==> src/rtl/instruction_fetch_unit.sv <==
// rtl/instruction_fetch_unit.sv - IF stage: PC, IF/ID register, variable-latency imem fetch
module instruction_fetch_unit #(
  parameter int              XLEN     = 32,
  parameter logic [XLEN-1:0] RESET_PC = '0,
  parameter logic [31:0]     NOP      = 32'h0000_0013
) (
  input  logic            clk_i,
  input  logic            rst_i,
  input  logic            start_i,
  input  logic            PCWrite_i,
  input  logic            IF_ID_Write_i,
  input  logic            Branch_i,
  input  logic [XLEN-1:0] BranchTarget_i,
  output logic            imem_req_o,
  output logic [XLEN-1:0] imem_addr_o,
  input  logic            imem_ack_i,
  input  logic [31:0]     imem_data_i,
  output logic [XLEN-1:0] IF_ID_pc_o,
  output logic [31:0]     IF_ID_inst_o,
  output logic            IF_ID_valid_o
);

  typedef enum logic [1:0] {IDLE, REQ, HOLD} state_t;

  state_t          state, state_nx;
  logic [XLEN-1:0] pc, pc_nx;
  logic [31:0]     hold_inst, hold_inst_nx;
  logic            redir_pend, redir_pend_nx;
  logic [XLEN-1:0] redir_tgt, redir_tgt_nx;
  logic [XLEN-1:0] ifid_pc, ifid_pc_nx;
  logic [31:0]     ifid_inst, ifid_inst_nx;
  logic            ifid_valid, ifid_valid_nx;

  logic            advance;
  logic            redirect;
  logic [XLEN-1:0] pc_plus4;

  assign advance  = PCWrite_i & IF_ID_Write_i;
  // A branch seen while ID is frozen refers to a stalled instruction and is not acted on yet.
  assign redirect = Branch_i & IF_ID_Write_i;
  assign pc_plus4 = pc + XLEN'(4);

  // Request and address come straight from registers, never from imem_ack_i.
  assign imem_req_o    = (state == REQ);
  assign imem_addr_o   = pc;
  assign IF_ID_pc_o    = ifid_pc;
  assign IF_ID_inst_o  = ifid_inst;
  assign IF_ID_valid_o = ifid_valid;

  // State and datapath register update.
  always_ff @(posedge clk_i) begin
    if (rst_i) begin
      state      <= IDLE;
      pc         <= RESET_PC;
      hold_inst  <= NOP;
      redir_pend <= 1'b0;
      redir_tgt  <= '0;
      ifid_pc    <= '0;
      ifid_inst  <= NOP;
      ifid_valid <= 1'b0;
    end else begin
      state      <= state_nx;
      pc         <= pc_nx;
      hold_inst  <= hold_inst_nx;
      redir_pend <= redir_pend_nx;
      redir_tgt  <= redir_tgt_nx;
      ifid_pc    <= ifid_pc_nx;
      ifid_inst  <= ifid_inst_nx;
      ifid_valid <= ifid_valid_nx;
    end
  end

  // Next-state logic: fetch sequencing, redirect handling and bubble insertion.
  always_comb begin
    state_nx      = state;
    pc_nx         = pc;
    hold_inst_nx  = hold_inst;
    redir_pend_nx = redir_pend;
    redir_tgt_nx  = redir_tgt;
    ifid_pc_nx    = ifid_pc;
    ifid_inst_nx  = ifid_inst;
    ifid_valid_nx = ifid_valid;

    case (state)
      IDLE: begin
        if (start_i) state_nx = REQ;
      end

      REQ: begin
        if (!imem_ack_i) begin
          // Address must stay put until the memory answers, so a redirect is parked.
          if (redirect) begin
            redir_pend_nx = 1'b1;
            redir_tgt_nx  = BranchTarget_i;
          end
          if (IF_ID_Write_i) begin
            ifid_pc_nx    = pc;
            ifid_inst_nx  = NOP;
            ifid_valid_nx = 1'b0;
          end
        end else if (redirect || redir_pend) begin
          // Returned word is wrong-path; a fresh branch overrides a parked one.
          pc_nx         = redirect ? BranchTarget_i : redir_tgt;
          redir_pend_nx = 1'b0;
          ifid_pc_nx    = pc;
          ifid_inst_nx  = NOP;
          ifid_valid_nx = 1'b0;
        end else if (advance) begin
          ifid_pc_nx    = pc;
          ifid_inst_nx  = imem_data_i;
          ifid_valid_nx = 1'b1;
          pc_nx         = pc_plus4;
        end else begin
          // Memory answered but the pipe is stalled; keep the word until release.
          hold_inst_nx = imem_data_i;
          state_nx     = HOLD;
        end
      end

      HOLD: begin
        if (redirect) begin
          hold_inst_nx  = NOP;
          pc_nx         = BranchTarget_i;
          ifid_pc_nx    = pc;
          ifid_inst_nx  = NOP;
          ifid_valid_nx = 1'b0;
          state_nx      = REQ;
        end else if (advance) begin
          ifid_pc_nx    = pc;
          ifid_inst_nx  = hold_inst;
          ifid_valid_nx = 1'b1;
          pc_nx         = pc_plus4;
          state_nx      = REQ;
        end
      end

      default: state_nx = IDLE;
    endcase
  end

endmodule
==> config.mk <==
export PLATFORM = ihp-sg13g2
export DESIGN_NAME = instruction_fetch_unit
export DESIGN_NICKNAME = d
export VERILOG_FILES = /design/src/rtl/instruction_fetch_unit.sv
export SDC_FILE = /design/constraint.sdc
export NUM_CORES = 1
export LEC_CHECK = 0
export ABC_CLOCK_PERIOD_IN_PS = 2900
export BUFFER_PORTS_ARGS = -buffer_cell sg13g2_buf_2
export CORE_UTILIZATION = 61
export CTS_CLUSTER_DIAMETER = 50
export DETAILED_ROUTE_END_ITERATION = 8
export PLACE_DENSITY = 0.84
export SKIP_CTS_REPAIR_TIMING = 1
export SYNTH_ARGS = -nofsm -noshare
export SYNTH_HDL_FRONTEND = slang
export SYNTH_SLANG_ARGS = --single-unit
==> constraint.sdc <==
create_clock -name clk_i -period 2.9 [get_ports clk_i]
set_input_delay 0.58 -clock clk_i [delete_from_list [all_inputs] [get_ports clk_i]]
set_output_delay 0.58 -clock clk_i [all_outputs]
set_load 0.1 [all_outputs]
==> parameters.txt, run 1 <==
Parameter                              Value

Logic synthesis
  Number of distinct library cell variants in the gate-level netlist after synthesis ... 37
  Cell area after synthesis ... 15500 um^2
  Syn_area_per_cell ... 16.5 um^2
  Ys flop type ... sg13g2_dfrbpq_1
  Post-synthesis sequential area ratio ... 0.520
  Flip-flop and latch count after synthesis ... 164
  Synthesis Warnings ... 1
  Synthesized netlist cell count ... 940

Outcome
  Violated checks ... fanout limit
  Result of the run ... finished with violations

Timing
  Number of max-fanout violations in the final report ... 1
  Final Hold Fails ... 0
  Total negative setup slack ... 0 ns
  Worst hold margin ... 0.294 ns
  Setup Skew ... 0.00820 ns
  Tightest Pin Transition ... 0.478 ns
  Post-layout min period ... 1.86 ns
  Final-report max-slew violation count ... 0
  Fmax ... 538 MHz
  Crit share post-route ... 0.640
  Total setup violations reported at the end of the flow ... 0
  Relative max-transition margin ... 0.809
  RSZ-0062 raised after global routing ... no

Critical path
  Buffer and inverter count on the worst path ... 4
  Delay contributed by the slowest stage of the critical path ... 0.39 ns
  Cell breakdown of the critical path ... nand2b_2 -> inv_2 -> and2_1 -> a221oi_1 -> buf_1 -> buf_2 -> buf_1 -> a221oi_1 -> nor3_1
  CP top delay family ... buffers and inverters
  Critical path fanouts, max ... 8
  Worst reg2reg setup slack ... 1.04 ns
  Library cell contributing the largest single delay on the critical path ... sg13g2_a221oi_1
  Category of the critical setup timing path ... reg2reg
  Arrival time of data at the critical path endpoint ... 2.08 ns
  Kind of end point of the critical path ... flop
  CP startpoint kind ... flop
  Crit path required time ... 3.13 ns

Cells and area
  Area growth syn-to-layout ... 25.7%
  Final cell area excluding filler cells ... 19400 um^2
  # nets final ... 1395
  Number of filler instances in the final layout ... 1033
  Count of antenna diodes in the layout ... 0
  Register cell area after layout ... 8030 um^2
  Multi-input gate area ... 6250 um^2
  Share of cells above drive strength 1 ... 0.174
  Core utilization of the finished layout ... 0.789

GRT
  Initial antenna violation count ... 0
  Total track usage ... 0.124
  Pin count of the biggest net entering global routing ... 17
  Via count of the first global-routing pass ... 8062
  Total congestion overflow ... 0
  Global-route wire length before repair ... 54500 um

Detailed routing
  Detail Route Antenna Nets ... 0
  Initial DRC Count ... 578
  Drc violations ... 0
  Metal4 Wirelength ... 1590 um
  Routed via count ... 8068
  Routed Metal2 length ... 18200 um
  Wire length on Metal3 ... 15500 um
  Routed vias/inst ... 6.08
  Avg WL per Cell ... 26.7 um
  Wire length after detailed routing ... 35300 um
  Pre-antenna DRT Iters ... 5

Clocking
  Number of levels the H-tree was split into ... 5
  Latest clock arrival within the worst-skew pair ... 0.37 ns
  Clk pin slew, worst setup/hold paths ... 0.02 ns
  Clk buf depth ... 3
  Total clock buffers created by CTS ... 49
  Number of clock sinks seen by CTS ... 164
  Clock tree from TritonCTS ... built
  Root Buffer Master ... sg13g2_buf_8

Placement
  Area post-placement ... 17900 um^2
  Routability congestion estimate from global placement ... 0.512
  Post-DP HPWL ... 27000 um
  Number of I/O port buffers ... 168

Run
  Max-cap check violation count ... 0

Floorplan
  Count of boundary I/O pins ... 169
  Die area ... 37700 um^2
  Height of the die ... 194 um
  Core area ... 24600 um^2
  Die Width ... 194 um
  Number of placement rows ... 41
  Well Taps ... 0
  Initial core utilization ... 0.628

Power
  Worst supply voltage drop on vdd ... 0.0109 V
  Ratio of total power to cell area ... 327 nW/um^2
  Leakage power of the design ... 447 nW

Worst hold path
  Hold Path Class ... reg2reg
-- synth_stat cells (16+ instances only) --
master | count | area share
sg13g2_dfrbpq_1 | 164 | 0.52
sg13g2_nand2_1 | 125 | 0.059
sg13g2_a21oi_1 | 93 | 0.055
sg13g2_a221oi_1 | 57 | 0.054
sg13g2_a22oi_1 | 50 | 0.035
sg13g2_buf_1 | 48 | 0.023
sg13g2_nand2b_1 | 45 | 0.026
sg13g2_nor3_1 | 40 | 0.023
sg13g2_nor2_1 | 38 | 0.018
sg13g2_nor2b_1 | 38 | 0.022
sg13g2_o21ai_1 | 37 | 0.022
sg13g2_buf_2 | 33 | 0.019
sg13g2_inv_1 | 29 | 0.010
sg13g2_nand3_1 | 28 | 0.016
sg13g2_nand4_1 | 19 | 0.013
sg13g2_a21o_1 | 16 | 0.013
-- registers in the layout, summed over array words and instances (netlist names) --
name and count:
IF_ID_valid_o 1, imem_addr_o 32, IF_ID_inst_o 32, state 2, IF_ID_pc_o 32, hold_inst 32
redir_tgt 32, redir_pend 1
-- power by group --
group | switching (mW) | internal [mW]
Combinational | 0.525 | 0.192
Sequential | 0.0557 | 3.19
Clock | 0.756 | 1.64
-- cells by family (layout without fill, tap and decap cells) --
| family | after synthesis | in the layout | synth area share |
|---|---|---|---|
| and+or+nand+nor | 385 | 385 | 0.219 |
| DFF | 164 | 164 | 0.520 |
| xor gates and xnor gates | 1 | 1 | 0.000939 |
| AOI/OAI and AO/OA | 255 | 255 | 0.180 |
| other | 1 | 164 | 0.000469 |
| buffers and inverters | 130 | 353 | 0.0757 |
| muxes | 4 | 4 | 0.00469 |
-- tightest hold or removal path, delay by kind of cell, from the launching register on --
family | cells | cell delay (ns)
AO/OA/AOI/OAI | 1 | 0.05
flip-flops | 1 | 0.17
AND/OR/NAND/NOR | 1 | 0.04
-- layer usage --
metal / global-route usage / share of wire
Metal4: 0.00166 / 0.045
Metal5: 0 / 0.0019
Metal2: 0.316 / 0.52
Metal3: 0.193 / 0.44
-- metrics by stage --
step	setup slack [ns]	power (mW)	std cells
2_1_floorplan	1.25	3.80	1103
3_3_place_gp	0.840	3.96	1273
3_5_place_dp	0.798	3.97	1273
4_1_cts	1.07	6.36	1326
5_1_grt	0.891	6.52	1326
6_report	1.04	6.36	1326
-- cells in the final DEF (no fill, tap or decap) --
cell and count:
sg13g2_a21o_1 16, sg13g2_a21oi_1 93, sg13g2_a21oi_2 2, sg13g2_a221oi_1 57
sg13g2_a22oi_1 50, sg13g2_and2_1 11, sg13g2_and3_1 8, sg13g2_and3_2 1
sg13g2_and4_1 1, sg13g2_buf_1 99, sg13g2_buf_16 16, sg13g2_buf_2 171
sg13g2_buf_8 33, sg13g2_dfrbpq_1 164, sg13g2_inv_1 33, sg13g2_inv_2 1
sg13g2_mux2_1 4, sg13g2_nand2_1 125, sg13g2_nand2_2 1, sg13g2_nand2b_1 45
sg13g2_nand2b_2 1, sg13g2_nand3_1 28, sg13g2_nand3b_1 7, sg13g2_nand4_1 19
sg13g2_nor2_1 38, sg13g2_nor2_2 1, sg13g2_nor2b_1 38, sg13g2_nor3_1 40
sg13g2_nor3_2 1, sg13g2_nor4_1 6, sg13g2_nor4_2 3, sg13g2_o21ai_1 37
sg13g2_or2_1 6, sg13g2_or3_1 2, sg13g2_or4_1 3, sg13g2_tiehi 164
sg13g2_xor2_1 1
-- cell type report --
cell class | instances | area share
sequential | 164 | 0.413
multi-input combinational | 645 | 0.322
timing repair buffer | 270 | 0.117
clock buffer | 49 | 0.0774
tie | 164 | 0.0612
inverter | 30 | 0.00849
clock inverter | 4 | 0.00112
-- path summary, 6_finish.rpt --
kind	cells past startpoint	start	end
max	9	state[1]	IF_ID_inst_o[19]
min	2	IF_ID_pc_o[8]	IF_ID_pc_o[8]
max reg2reg	9	state[1]	IF_ID_inst_o[19]
min reg2reg	2	IF_ID_pc_o[8]	IF_ID_pc_o[8]
(Power assumes the default switching activity.)
==> run 2: changes to the inputs <==
--- a/config.mk
+++ b/config.mk
@@ -5,12 +5,13 @@
 export SDC_FILE = /design/constraint.sdc
 export NUM_CORES = 1
 export LEC_CHECK = 0
-export ABC_CLOCK_PERIOD_IN_PS = 2900
+export ABC_AREA = 1
+export ABC_CLOCK_PERIOD_IN_PS = 1800
 export BUFFER_PORTS_ARGS = -buffer_cell sg13g2_buf_2
-export CORE_UTILIZATION = 61
+export CORE_UTILIZATION = 56
 export CTS_CLUSTER_DIAMETER = 50
 export DETAILED_ROUTE_END_ITERATION = 8
-export PLACE_DENSITY = 0.84
+export PLACE_DENSITY = 0.78
 export SKIP_CTS_REPAIR_TIMING = 1
 export SYNTH_ARGS = -nofsm -noshare
 export SYNTH_HDL_FRONTEND = slang
==> constraint.sdc (replaced) <==
create_clock -name clk_i -period 1.8 [get_ports clk_i]
set_input_delay 0.36 -clock clk_i [delete_from_list [all_inputs] [get_ports clk_i]]
set_output_delay 0.36 -clock clk_i [all_outputs]
set_load 0.1 [all_outputs]
==> run 2 against run 1 <==
  * The run still ends with fanout limit unresolved
  * Die area increased by 4.6%
  * Global-route usage decreased by 1.0 points
  * Via count decreased by 0.19%
  * Worst setup slack got worse by 0.84 ns
  * Maximum frequency increased by 16%
  * Cell area increased by 1.8%
  * Synthesized cell count increased by 3.6%
  * Clock power increased by 60%
  * Sequential share of layout area decreased by 0.70 points
  * Clock-buffer cell count increased by 1
  * First-iteration DRC count decreased by 24%
  * Routed wire length decreased by 4.3%
==> parameters.txt, run 2 <==
Parameter                              Value

Outcome
  Result of the run ... finished with violations (unchanged)
  Violated checks ... fanout limit (unchanged)

Worst hold path
  Endpoint of the worst hold path ... redir_tgt[13] (was IF_ID_pc_o[8])
  Number of stages on the worst hold path ... 3 (was 2)
  Hold Path Class ... in2reg (was reg2reg)
  Min-delay src ... BranchTarget_i[13] (was IF_ID_pc_o[8])

Logic synthesis
  Area fraction in compound gates after synthesis ... 0.241 (was 0.180)
  Ys flop type ... sg13g2_dfrbpq_1 (unchanged)
  Synth top area share ... 0.536 (was 0.520)
  Post-synthesis mux area share ... 0.00121 (was 0.00469)
  Post-synthesis sequential area ratio ... 0.536 (was 0.520)
  Xor-xnor portion of the synthesized cell area ... 0.00290 (was 0.000939)
  Cell area after synthesis ... 15000 um^2 (was 15500 um^2)
  Flip-flop and latch count after synthesis ... 164 (unchanged)
  Post-synthesis simple-gate area fraction ... 0.145 (was 0.219)
  Syn_area_per_cell ... 15.4 um^2 (was 16.5 um^2)
  Leading post-synthesis cells by cell area ... sg13g2_dfrbpq_1, sg13g2_a21oi_1, sg13g2_o21ai_1 (was sg13g2_dfrbpq_1, sg13g2_nand2_1, sg13g2_a21oi_1)
  Top cells by count, synth ... sg13g2_a21oi_1, sg13g2_dfrbpq_1, sg13g2_o21ai_1, sg13g2_nand2_1, sg13g2_inv_1 (was sg13g2_dfrbpq_1, sg13g2_nand2_1, sg13g2_a21oi_1, sg13g2_a221oi_1, sg13g2_a22oi_1)
  Synthesis Warnings ... 1 (unchanged)
  Area leader, netlist ... sg13g2_dfrbpq_1 (unchanged)
  Number of distinct library cell variants in the gate-level netlist after synthesis ... 29 (was 37)
  Main combinational cell family by area after synthesis ... compound AO/OA/AOI/OAI gates (was simple AND/OR/NAND/NOR gates)
  Synthesized netlist cell count ... 974 (was 940)
  Top-count cell post-synth ... sg13g2_a21oi_1 (was sg13g2_dfrbpq_1)

Critical path
  Number of cells on the worst reg-to-reg path ... 12 (was 9)
  Most frequent CP cell ... sg13g2_inv_1
  Arrival time of data at the critical path endpoint ... 1.84 ns (was 2.08 ns)
  RR Startpoint ... state[0] (was state[1])
  Category of the critical setup timing path ... reg2reg (unchanged)
  CP startpoint kind ... flop (unchanged)
  Kind of end point of the critical path ... flop (unchanged)
  Library cell contributing the largest single delay on the critical path ... sg13g2_buf_1 (was sg13g2_a221oi_1)
  Capture point of the worst reg-to-reg path ... IF_ID_pc_o[21] (was IF_ID_inst_o[19])
  Delay contributed by the slowest stage of the critical path ... 0.22 ns (was 0.39 ns)
  Crit path required time ... 2.04 ns (was 3.13 ns)
  Worst reg2reg setup slack ... 0.20 ns (was 1.04 ns)
  Critical path fanouts, max ... 8 (unchanged)
  Cell breakdown of the critical path ... inv_1 -> nor2_2 -> inv_1 -> nor2_2 -> nor2_1 -> a21oi_1 -> inv_1 -> nand2_1 -> buf_1 -> buf_1 -> o21ai_1 -> a21oi_1 (was nand2b_2 -> inv_2 -> and2_1 -> a221oi_1 -> buf_1 -> buf_2 -> buf_1 -> a221oi_1 -> nor3_1)

Detailed routing
  Drc violations ... 0 (unchanged)
  Detail Route Antenna Nets ... 0 (unchanged)
  Wire length on Metal3 ... 15200 um (was 15500 um)
  Wire length after detailed routing ... 33800 um (was 35300 um)
  Routed via count ... 8053 (was 8068)
  Pre-antenna DRT Iters ... 5 (unchanged)
  Avg WL per Cell ... 23.7 um (was 26.7 um)
  Routed vias/inst ... 5.63 (was 6.08)
  Routed Metal2 length ... 17500 um (was 18200 um)
  DR top layer ... Metal4 (was Metal5)
  Metal4 Wirelength ... 1070 um (was 1590 um)
  Initial DRC Count ... 441 (was 578)

GRT
  Initial antenna violation count ... 0 (unchanged)
  Global-route wire length before repair ... 52900 um (was 54500 um)
  Pin count of the biggest net entering global routing ... 17 (unchanged)
  Via count of the first global-routing pass ... 8169 (was 8062)
  Total congestion overflow ... 0 (unchanged)
  Total track usage ... 0.114 (was 0.124)

Cells and area
  Core utilization of the finished layout ... 0.764 (was 0.789)
  # nets final ... 1498 (was 1395)
  Share of cells above drive strength 1 ... 0.180 (was 0.174)
  Number of filler instances in the final layout ... 1209 (was 1033)
  Post-layout instance count excluding filler cells ... 1430 (was 1326)
  Count of antenna diodes in the layout ... 0 (unchanged)
  Commonest non-fill, non-tap cell in the layout ... sg13g2_buf_2 (unchanged)
  Area growth syn-to-layout ... 32.0% (was 25.7%)
  Top library cells by usage in the layout, fill and taps aside ... sg13g2_buf_2, sg13g2_a21oi_1, sg13g2_tiehi (was sg13g2_buf_2, sg13g2_dfrbpq_1, sg13g2_tiehi)

Clocking
  Clk buf depth ... 3 (unchanged)
  Total clock buffers created by CTS ... 49 (unchanged)
  Number of clock sinks seen by CTS ... 164 (unchanged)
  Number of levels the H-tree was split into ... 5 (unchanged)
  Root Buffer Master ... sg13g2_buf_8 (unchanged)
  Clk pin slew, worst setup/hold paths ... 0.03 ns (was 0.02 ns)
  Clock tree from TritonCTS ... built (unchanged)
  Latest clock arrival within the worst-skew pair ... 0.37 ns (about the same)

Timing
  Number of max-fanout violations in the final report ... 1 (unchanged)
  Setup Skew ... 0.00771 ns (was 0.00820 ns)
  Crit share post-route ... 0.888 (was 0.640)
  Fmax ... 626 MHz (was 538 MHz)
  Final Hold Fails ... 0 (unchanged)
  Total setup violations reported at the end of the flow ... 0 (unchanged)
  Final-report max-slew violation count ... 0 (unchanged)
  Total negative setup slack ... 0 ns (unchanged)
  Tightest Pin Transition ... 0.232 ns (was 0.478 ns)
  RSZ-0062 raised after global routing ... no (unchanged)
  Relative max-transition margin ... 0.907 (was 0.809)
  Post-layout min period ... 1.60 ns (was 1.86 ns)

Floorplan
  Die Width ... 199 um (was 194 um)
  Number of placement rows ... 42 (was 41)
  Well Taps ... 0 (unchanged)
  Die area ... 39500 um^2 (was 37700 um^2)
  Initial core utilization ... 0.579 (was 0.628)
  Count of boundary I/O pins ... 169 (unchanged)
  Core area ... 25900 um^2 (was 24600 um^2)
  Height of the die ... 199 um (was 194 um)

Power
  Worst supply voltage drop on vdd ... 0.0160 V (was 0.0109 V)
  Sw Ratio ... 0.391 (was 0.210)
  Internal power ... 10.7 mW (was 5.02 mW)
  Combinational power share ... 0.371 (was 0.113)
  Leakage power of the design ... 493 nW (was 447 nW)
  Relative contribution of the clock network to total power ... 0.219 (was 0.377)
  Sequential share of power ... 0.409 (was 0.510)
  Ratio of total power to cell area ... 886 nW/um^2 (was 327 nW/um^2)
  Switching pwr ... 6.85 mW (was 1.34 mW)

Placement
  Number of I/O port buffers ... 168 (unchanged)
  # placed instances ... 1376 (was 1273)
  Routability congestion estimate from global placement ... 0.532 (was 0.512)
  Post-DP HPWL ... 26500 um (was 27000 um)

Run
  Max-cap check violation count ... 0 (unchanged)
[run 2: logic make-up (layout without fill, tap and decap cells)]
logic type                Yosys count  in the layout
and+or+nand+nor                   259            259
buffers and inverters             169            462
xor gates and xnor gates            3              3
muxes                               1              1
other                               1            164
DFF                               164            164
AOI/OAI and AO/OA                 377            377
[run 2: critical path, delay by kind of cell, from the launching register on]
| family | cells | cell delay [ns] |
|---|---|---|
| simple gates | 4 | 0.34 |
| buf+inv | 5 | 0.62 |
| compound gates | 3 | 0.32 |
| flops | 1 | 0.20 |
[run 2: final cells by class]
class | instances | area (um^2) | share of cell area
Clock buffer | 50 | 1510 | 0.0763
Clock inverter | 4 | 21.8 | 0.00110
Inverter | 94 | 515 | 0.0260
Multi-Input combinational cell | 640 | 5870 | 0.297
Sequential cell | 164 | 8040 | 0.406
Tie cell | 164 | 1190 | 0.0601
Timing Repair Buffer | 314 | 2650 | 0.134
[run 2: metrics by stage]
| step | area [um^2] | power, mW | setup WS (ns) | hold WS (ns) |
|---|---|---|---|---|
| 2_1_floorplan | 16200 | 12.0 | 0.0422 | 0.264 |
| 3_3_place_gp | 18300 | 13.6 | 0.134 | 0.274 |
| 3_5_place_dp | 18300 | 13.7 | 0.0578 | 0.282 |
| 4_1_cts | 19800 | 17.6 | 0.174 | 0.174 |
| 5_1_grt | 19800 | 18.2 | 0.0293 | 0.170 |
| 6_report | 19800 | 17.5 | 0.202 | 0.197 |
[run 2: metal layers]
metal | vias to the layer above | GRT usage
Metal1 | 4224 | -
Metal2 | 3632 | 0.284
Metal3 | 197 | 0.183
Metal4 | 0 | 0
Metal5 | - | 0
[run 2: worst max path at each step]
stage | start | to | slack [ns] | cells after the start
6_report | state[0] | IF_ID_pc_o[21] | 0.20 | 12
2_1_floorplan | imem_addr_o[15] | imem_addr_o[30] | 0.04 | 10
4_1_cts | state[1] | IF_ID_inst_o[23] | 0.17 | 9
3_5_place_dp | IF_ID_Write_i | imem_addr_o[28] | 0.06 | 11
3_3_place_gp | IF_ID_Write_i | imem_addr_o[24] | 0.13 | 12
5_1_grt | state[0] | IF_ID_inst_o[23] | 0.03 | 14
[run 2: power groups by stage]
stage               registers (mW)  clock network (mW)  logic, mW
global placement              7.20                   0       6.42
CTS                           7.18                3.88       6.53
global route                  7.27                4.05       6.92
detailed placement            7.21                   0       6.50
floorplan                     10.2                   0       1.87
finish                        7.18                3.85       6.51
==> run 3: changes to the inputs <==
--- a/config.mk
+++ b/config.mk
@@ -12,6 +12,7 @@
 export CTS_CLUSTER_DIAMETER = 50
 export DETAILED_ROUTE_END_ITERATION = 8
 export PLACE_DENSITY = 0.78
+export REMOVE_ABC_BUFFERS = 1
 export SKIP_CTS_REPAIR_TIMING = 1
 export SYNTH_ARGS = -nofsm -noshare
 export SYNTH_HDL_FRONTEND = slang
==> run 3 against run 2 <==
  * The flow still finishes with violations (fanout limit)
  * Critical path depth down 1
  * Largest cell class unchanged
  * Clock-buffer cell count down 1
  * Worst setup slack worse by 0.089 ns
  * Largest power group unchanged
  * Final cell count down 0.21%
  * Global-route usage up 0.24 points
  * Hold slack worse by 0.058 ns
  * Maximum frequency down 5.3%
==> parameters.txt, run 3 (same netlist as run 2, synthesis figures left out) <==
Parameter                              Value

Outcome
  Result of the run ... finished with violations (unchanged)
  Violated checks ... fanout limit (unchanged)

Floorplan
  Core area ... 25900 um^2 (unchanged)
  Die Width ... 199 um (unchanged)
  Die area ... 39500 um^2 (unchanged)
  Height of the die ... 199 um (unchanged)
  Number of placement rows ... 42 (unchanged)
  Initial core utilization ... 0.579 (unchanged)
  Well Taps ... 0 (unchanged)
  Count of boundary I/O pins ... 169 (unchanged)

Detailed routing
  DR top layer ... Metal4 (unchanged)
  Detail Route Antenna Nets ... 0 (unchanged)
  Routed vias/inst ... 5.63 (about the same)
  Metal4 Wirelength ... 938 um (was 1070 um)
  Wire length on Metal3 ... 15300 um (was 15200 um)
  Routed Metal2 length ... 18200 um (was 17500 um)
  Pre-antenna DRT Iters ... 5 (unchanged)
  Initial DRC Count ... 507 (was 441)
  Avg WL per Cell ... 24.1 um (was 23.7 um)
  Drc violations ... 0 (unchanged)
  Routed via count ... 8035 (was 8053)
  Wire length after detailed routing ... 34400 um (was 33800 um)

Timing
  Relative max-transition margin ... 0.906 (was 0.907)
  Crit share post-route ... 0.937 (was 0.888)
  Number of max-fanout violations in the final report ... 1 (unchanged)
  Fmax ... 593 MHz (was 626 MHz)
  Setup Skew ... 0.00571 ns (was 0.00771 ns)
  Final Hold Fails ... 0 (unchanged)
  Minimum setup slack in the final design ... 0.113 ns (was 0.202 ns)
  Tightest Pin Transition ... 0.235 ns (was 0.232 ns)
  Final-report max-slew violation count ... 0 (unchanged)
  Total setup violations reported at the end of the flow ... 0 (unchanged)
  Worst hold margin ... 0.139 ns (was 0.197 ns)
  Post-layout min period ... 1.69 ns (was 1.60 ns)

Clocking
  Number of levels the H-tree was split into ... 5 (unchanged)
  Clk pin slew, worst setup/hold paths ... 0.03 ns (about the same)
  Number of clock sinks seen by CTS ... 164 (unchanged)
  Clk buf depth ... 3 (unchanged)
  Root Buffer Master ... sg13g2_buf_8 (unchanged)
  Total clock buffers created by CTS ... 49 (unchanged)
  Latest clock arrival within the worst-skew pair ... 0.37 ns (about the same)
  Clock tree from TritonCTS ... built (unchanged)

Cells and area
  Share of cells above drive strength 1 ... 0.184 (was 0.180)
  Area growth syn-to-layout ... 32.5% (was 32.0%)
  # nets final ... 1496 (was 1498)
  Core utilization of the finished layout ... 0.767 (was 0.764)
  Count of antenna diodes in the layout ... 0 (unchanged)
  Post-layout instance count excluding filler cells ... 1427 (was 1430)
  Top library cells by usage in the layout, fill and taps aside ... sg13g2_buf_2, sg13g2_a21oi_1, sg13g2_dfrbpq_1, sg13g2_tiehi, sg13g2_o21ai_1 (was sg13g2_buf_2, sg13g2_a21oi_1, sg13g2_tiehi)
  Final cell area excluding filler cells ... 19900 um^2 (was 19800 um^2)
  Number of filler instances in the final layout ... 1192 (was 1209)
  Commonest non-fill, non-tap cell in the layout ... sg13g2_buf_2 (unchanged)

Power
  Relative contribution of the clock network to total power ... 0.219 (about the same)
  Internal power ... 10.7 mW (about the same)
  Sequential share of power ... 0.406 (was 0.409)
  Sw Ratio ... 0.391 (about the same)
  Leakage power of the design ... 495 nW (was 493 nW)
  Ratio of total power to cell area ... 887 nW/um^2 (was 886 nW/um^2)
  Worst supply voltage drop on vdd ... 0.0144 V (was 0.0160 V)
  Switching pwr ... 6.89 mW (was 6.85 mW)
  Combinational power share ... 0.376 (was 0.371)

Critical path
  Buffer and inverter count on the worst path ... 1 (was 5)
  CP top delay family ... simple AND/OR/NAND/NOR gates (was buffers and inverters)
  Cell breakdown of the critical path ... inv_1 -> nor3_2 -> nand4_1 -> nor3_2 -> nand3_1 -> nor2_2 -> nand2b_2 -> nand2b_2 -> nand2_2 -> nand2_2 -> a21oi_2 (was inv_1 -> nor2_2 -> inv_1 -> nor2_2 -> nor2_1 -> a21oi_1 -> inv_1 -> nand2_1 -> buf_1 -> buf_1 -> o21ai_1 -> a21oi_1)
  Critical path fanouts, max ... 4 (was 8)
  Library cell contributing the largest single delay on the critical path ... sg13g2_nor3_2 (was sg13g2_buf_1)
  CP startpoint kind ... flop (unchanged)
  Crit path required time ... 2.05 ns (was 2.04 ns)
  Delay contributed by the slowest stage of the critical path ... 0.23 ns (was 0.22 ns)
  Category of the critical setup timing path ... reg2reg (unchanged)
  Kind of end point of the critical path ... flop (unchanged)
  Arrival time of data at the critical path endpoint ... 1.93 ns (was 1.84 ns)

GRT
  Total track usage ... 0.117 (was 0.114)
  Pin count of the biggest net entering global routing ... 17 (unchanged)
  Initial antenna violation count ... 0 (unchanged)
  Total congestion overflow ... 0 (unchanged)
  Global-route wire length before repair ... 54100 um (was 52900 um)
  Via count of the first global-routing pass ... 8248 (was 8169)

Placement
  Post-DP HPWL ... 26800 um (was 26500 um)
  Worst slack at placement ... -0.0528 ns (was 0.0578 ns)
  # placed instances ... 1371 (was 1376)
  Routability congestion estimate from global placement ... 0.526 (was 0.532)
  Area post-placement ... 18300 um^2 (about the same)
  Number of I/O port buffers ... 168 (unchanged)

Run
  Max-cap check violation count ... 0 (unchanged)

Worst hold path
  Hold Path Class ... in2reg (unchanged)
==> run 3: changes by cell type in the layout (fill, tap and decap cells not counted), sizes merged <==
cell | previous run | this run
buf | 364 | 361
==> run 3: worst paths after layout <==
kind                                   endpoint  depth (start not counted)  slack [ns]            from
worst max register to register  imem_addr_o[19]                         11        0.11  imem_addr_o[3]
worst min register to register   IF_ID_pc_o[25]                          2        0.29  IF_ID_pc_o[25]
worst min-delay path              hold_inst[25]                          2        0.14           rst_i
worst max-delay path            imem_addr_o[19]                         11        0.11  imem_addr_o[3]
==> run 3: worst register-to-register path: stages, from the launching register on <==
cell and delay (ns):
sg13g2_dfrbpq_1 0.21, sg13g2_inv_1 0.08, sg13g2_nor3_2 0.15, sg13g2_nand4_1 0.18, sg13g2_nor3_2 0.23, sg13g2_nand3_1 0.21
sg13g2_nor2_2 0.15, sg13g2_nand2b_2 0.08, sg13g2_nand2b_2 0.13, sg13g2_nand2_2 0.04, sg13g2_nand2_2 0.06, sg13g2_a21oi_2 0.06
==> run 3: power by group through the flow <==
stage / Clock [mW] / Combinational (mW) / Sequential, mW
floorplan: 0 / 1.74 / 10.2
global placement: 0 / 6.51 / 7.16
detailed placement: 0 / 6.59 / 7.20
CTS: 3.87 / 6.63 / 7.16
global route: 4.03 / 7.03 / 7.26
finish: 3.85 / 6.62 / 7.15
==> run 3: area by class of cell <==
cell class | count | area, um^2 | share of cell area
repair buffers | 312 | 2730 | 0.138
flip-flops and latches | 164 | 8030 | 0.404
tie cells | 164 | 1190 | 0.0599
inverters | 94 | 515 | 0.0259
clock buffers | 49 | 1500 | 0.0757
multi-input cells | 640 | 5870 | 0.296
clock inverters | 4 | 21.8 | 0.00110
==> run 3: layer usage <==
layer	vias to the layer above	global-route usage
Metal1	4216	-
Metal2	3638	0.286
Metal3	181	0.188
Metal4	0	0.00303
Metal5	-	0
==> run 3: stage by stage <==
stage	total power, mW	TNS, ns
floorplan	11.9	-270.50
global placement	13.7	0
detailed placement	13.8	-0.122
CTS	17.7	0
global route	18.3	-0.0105
finish	17.6	0
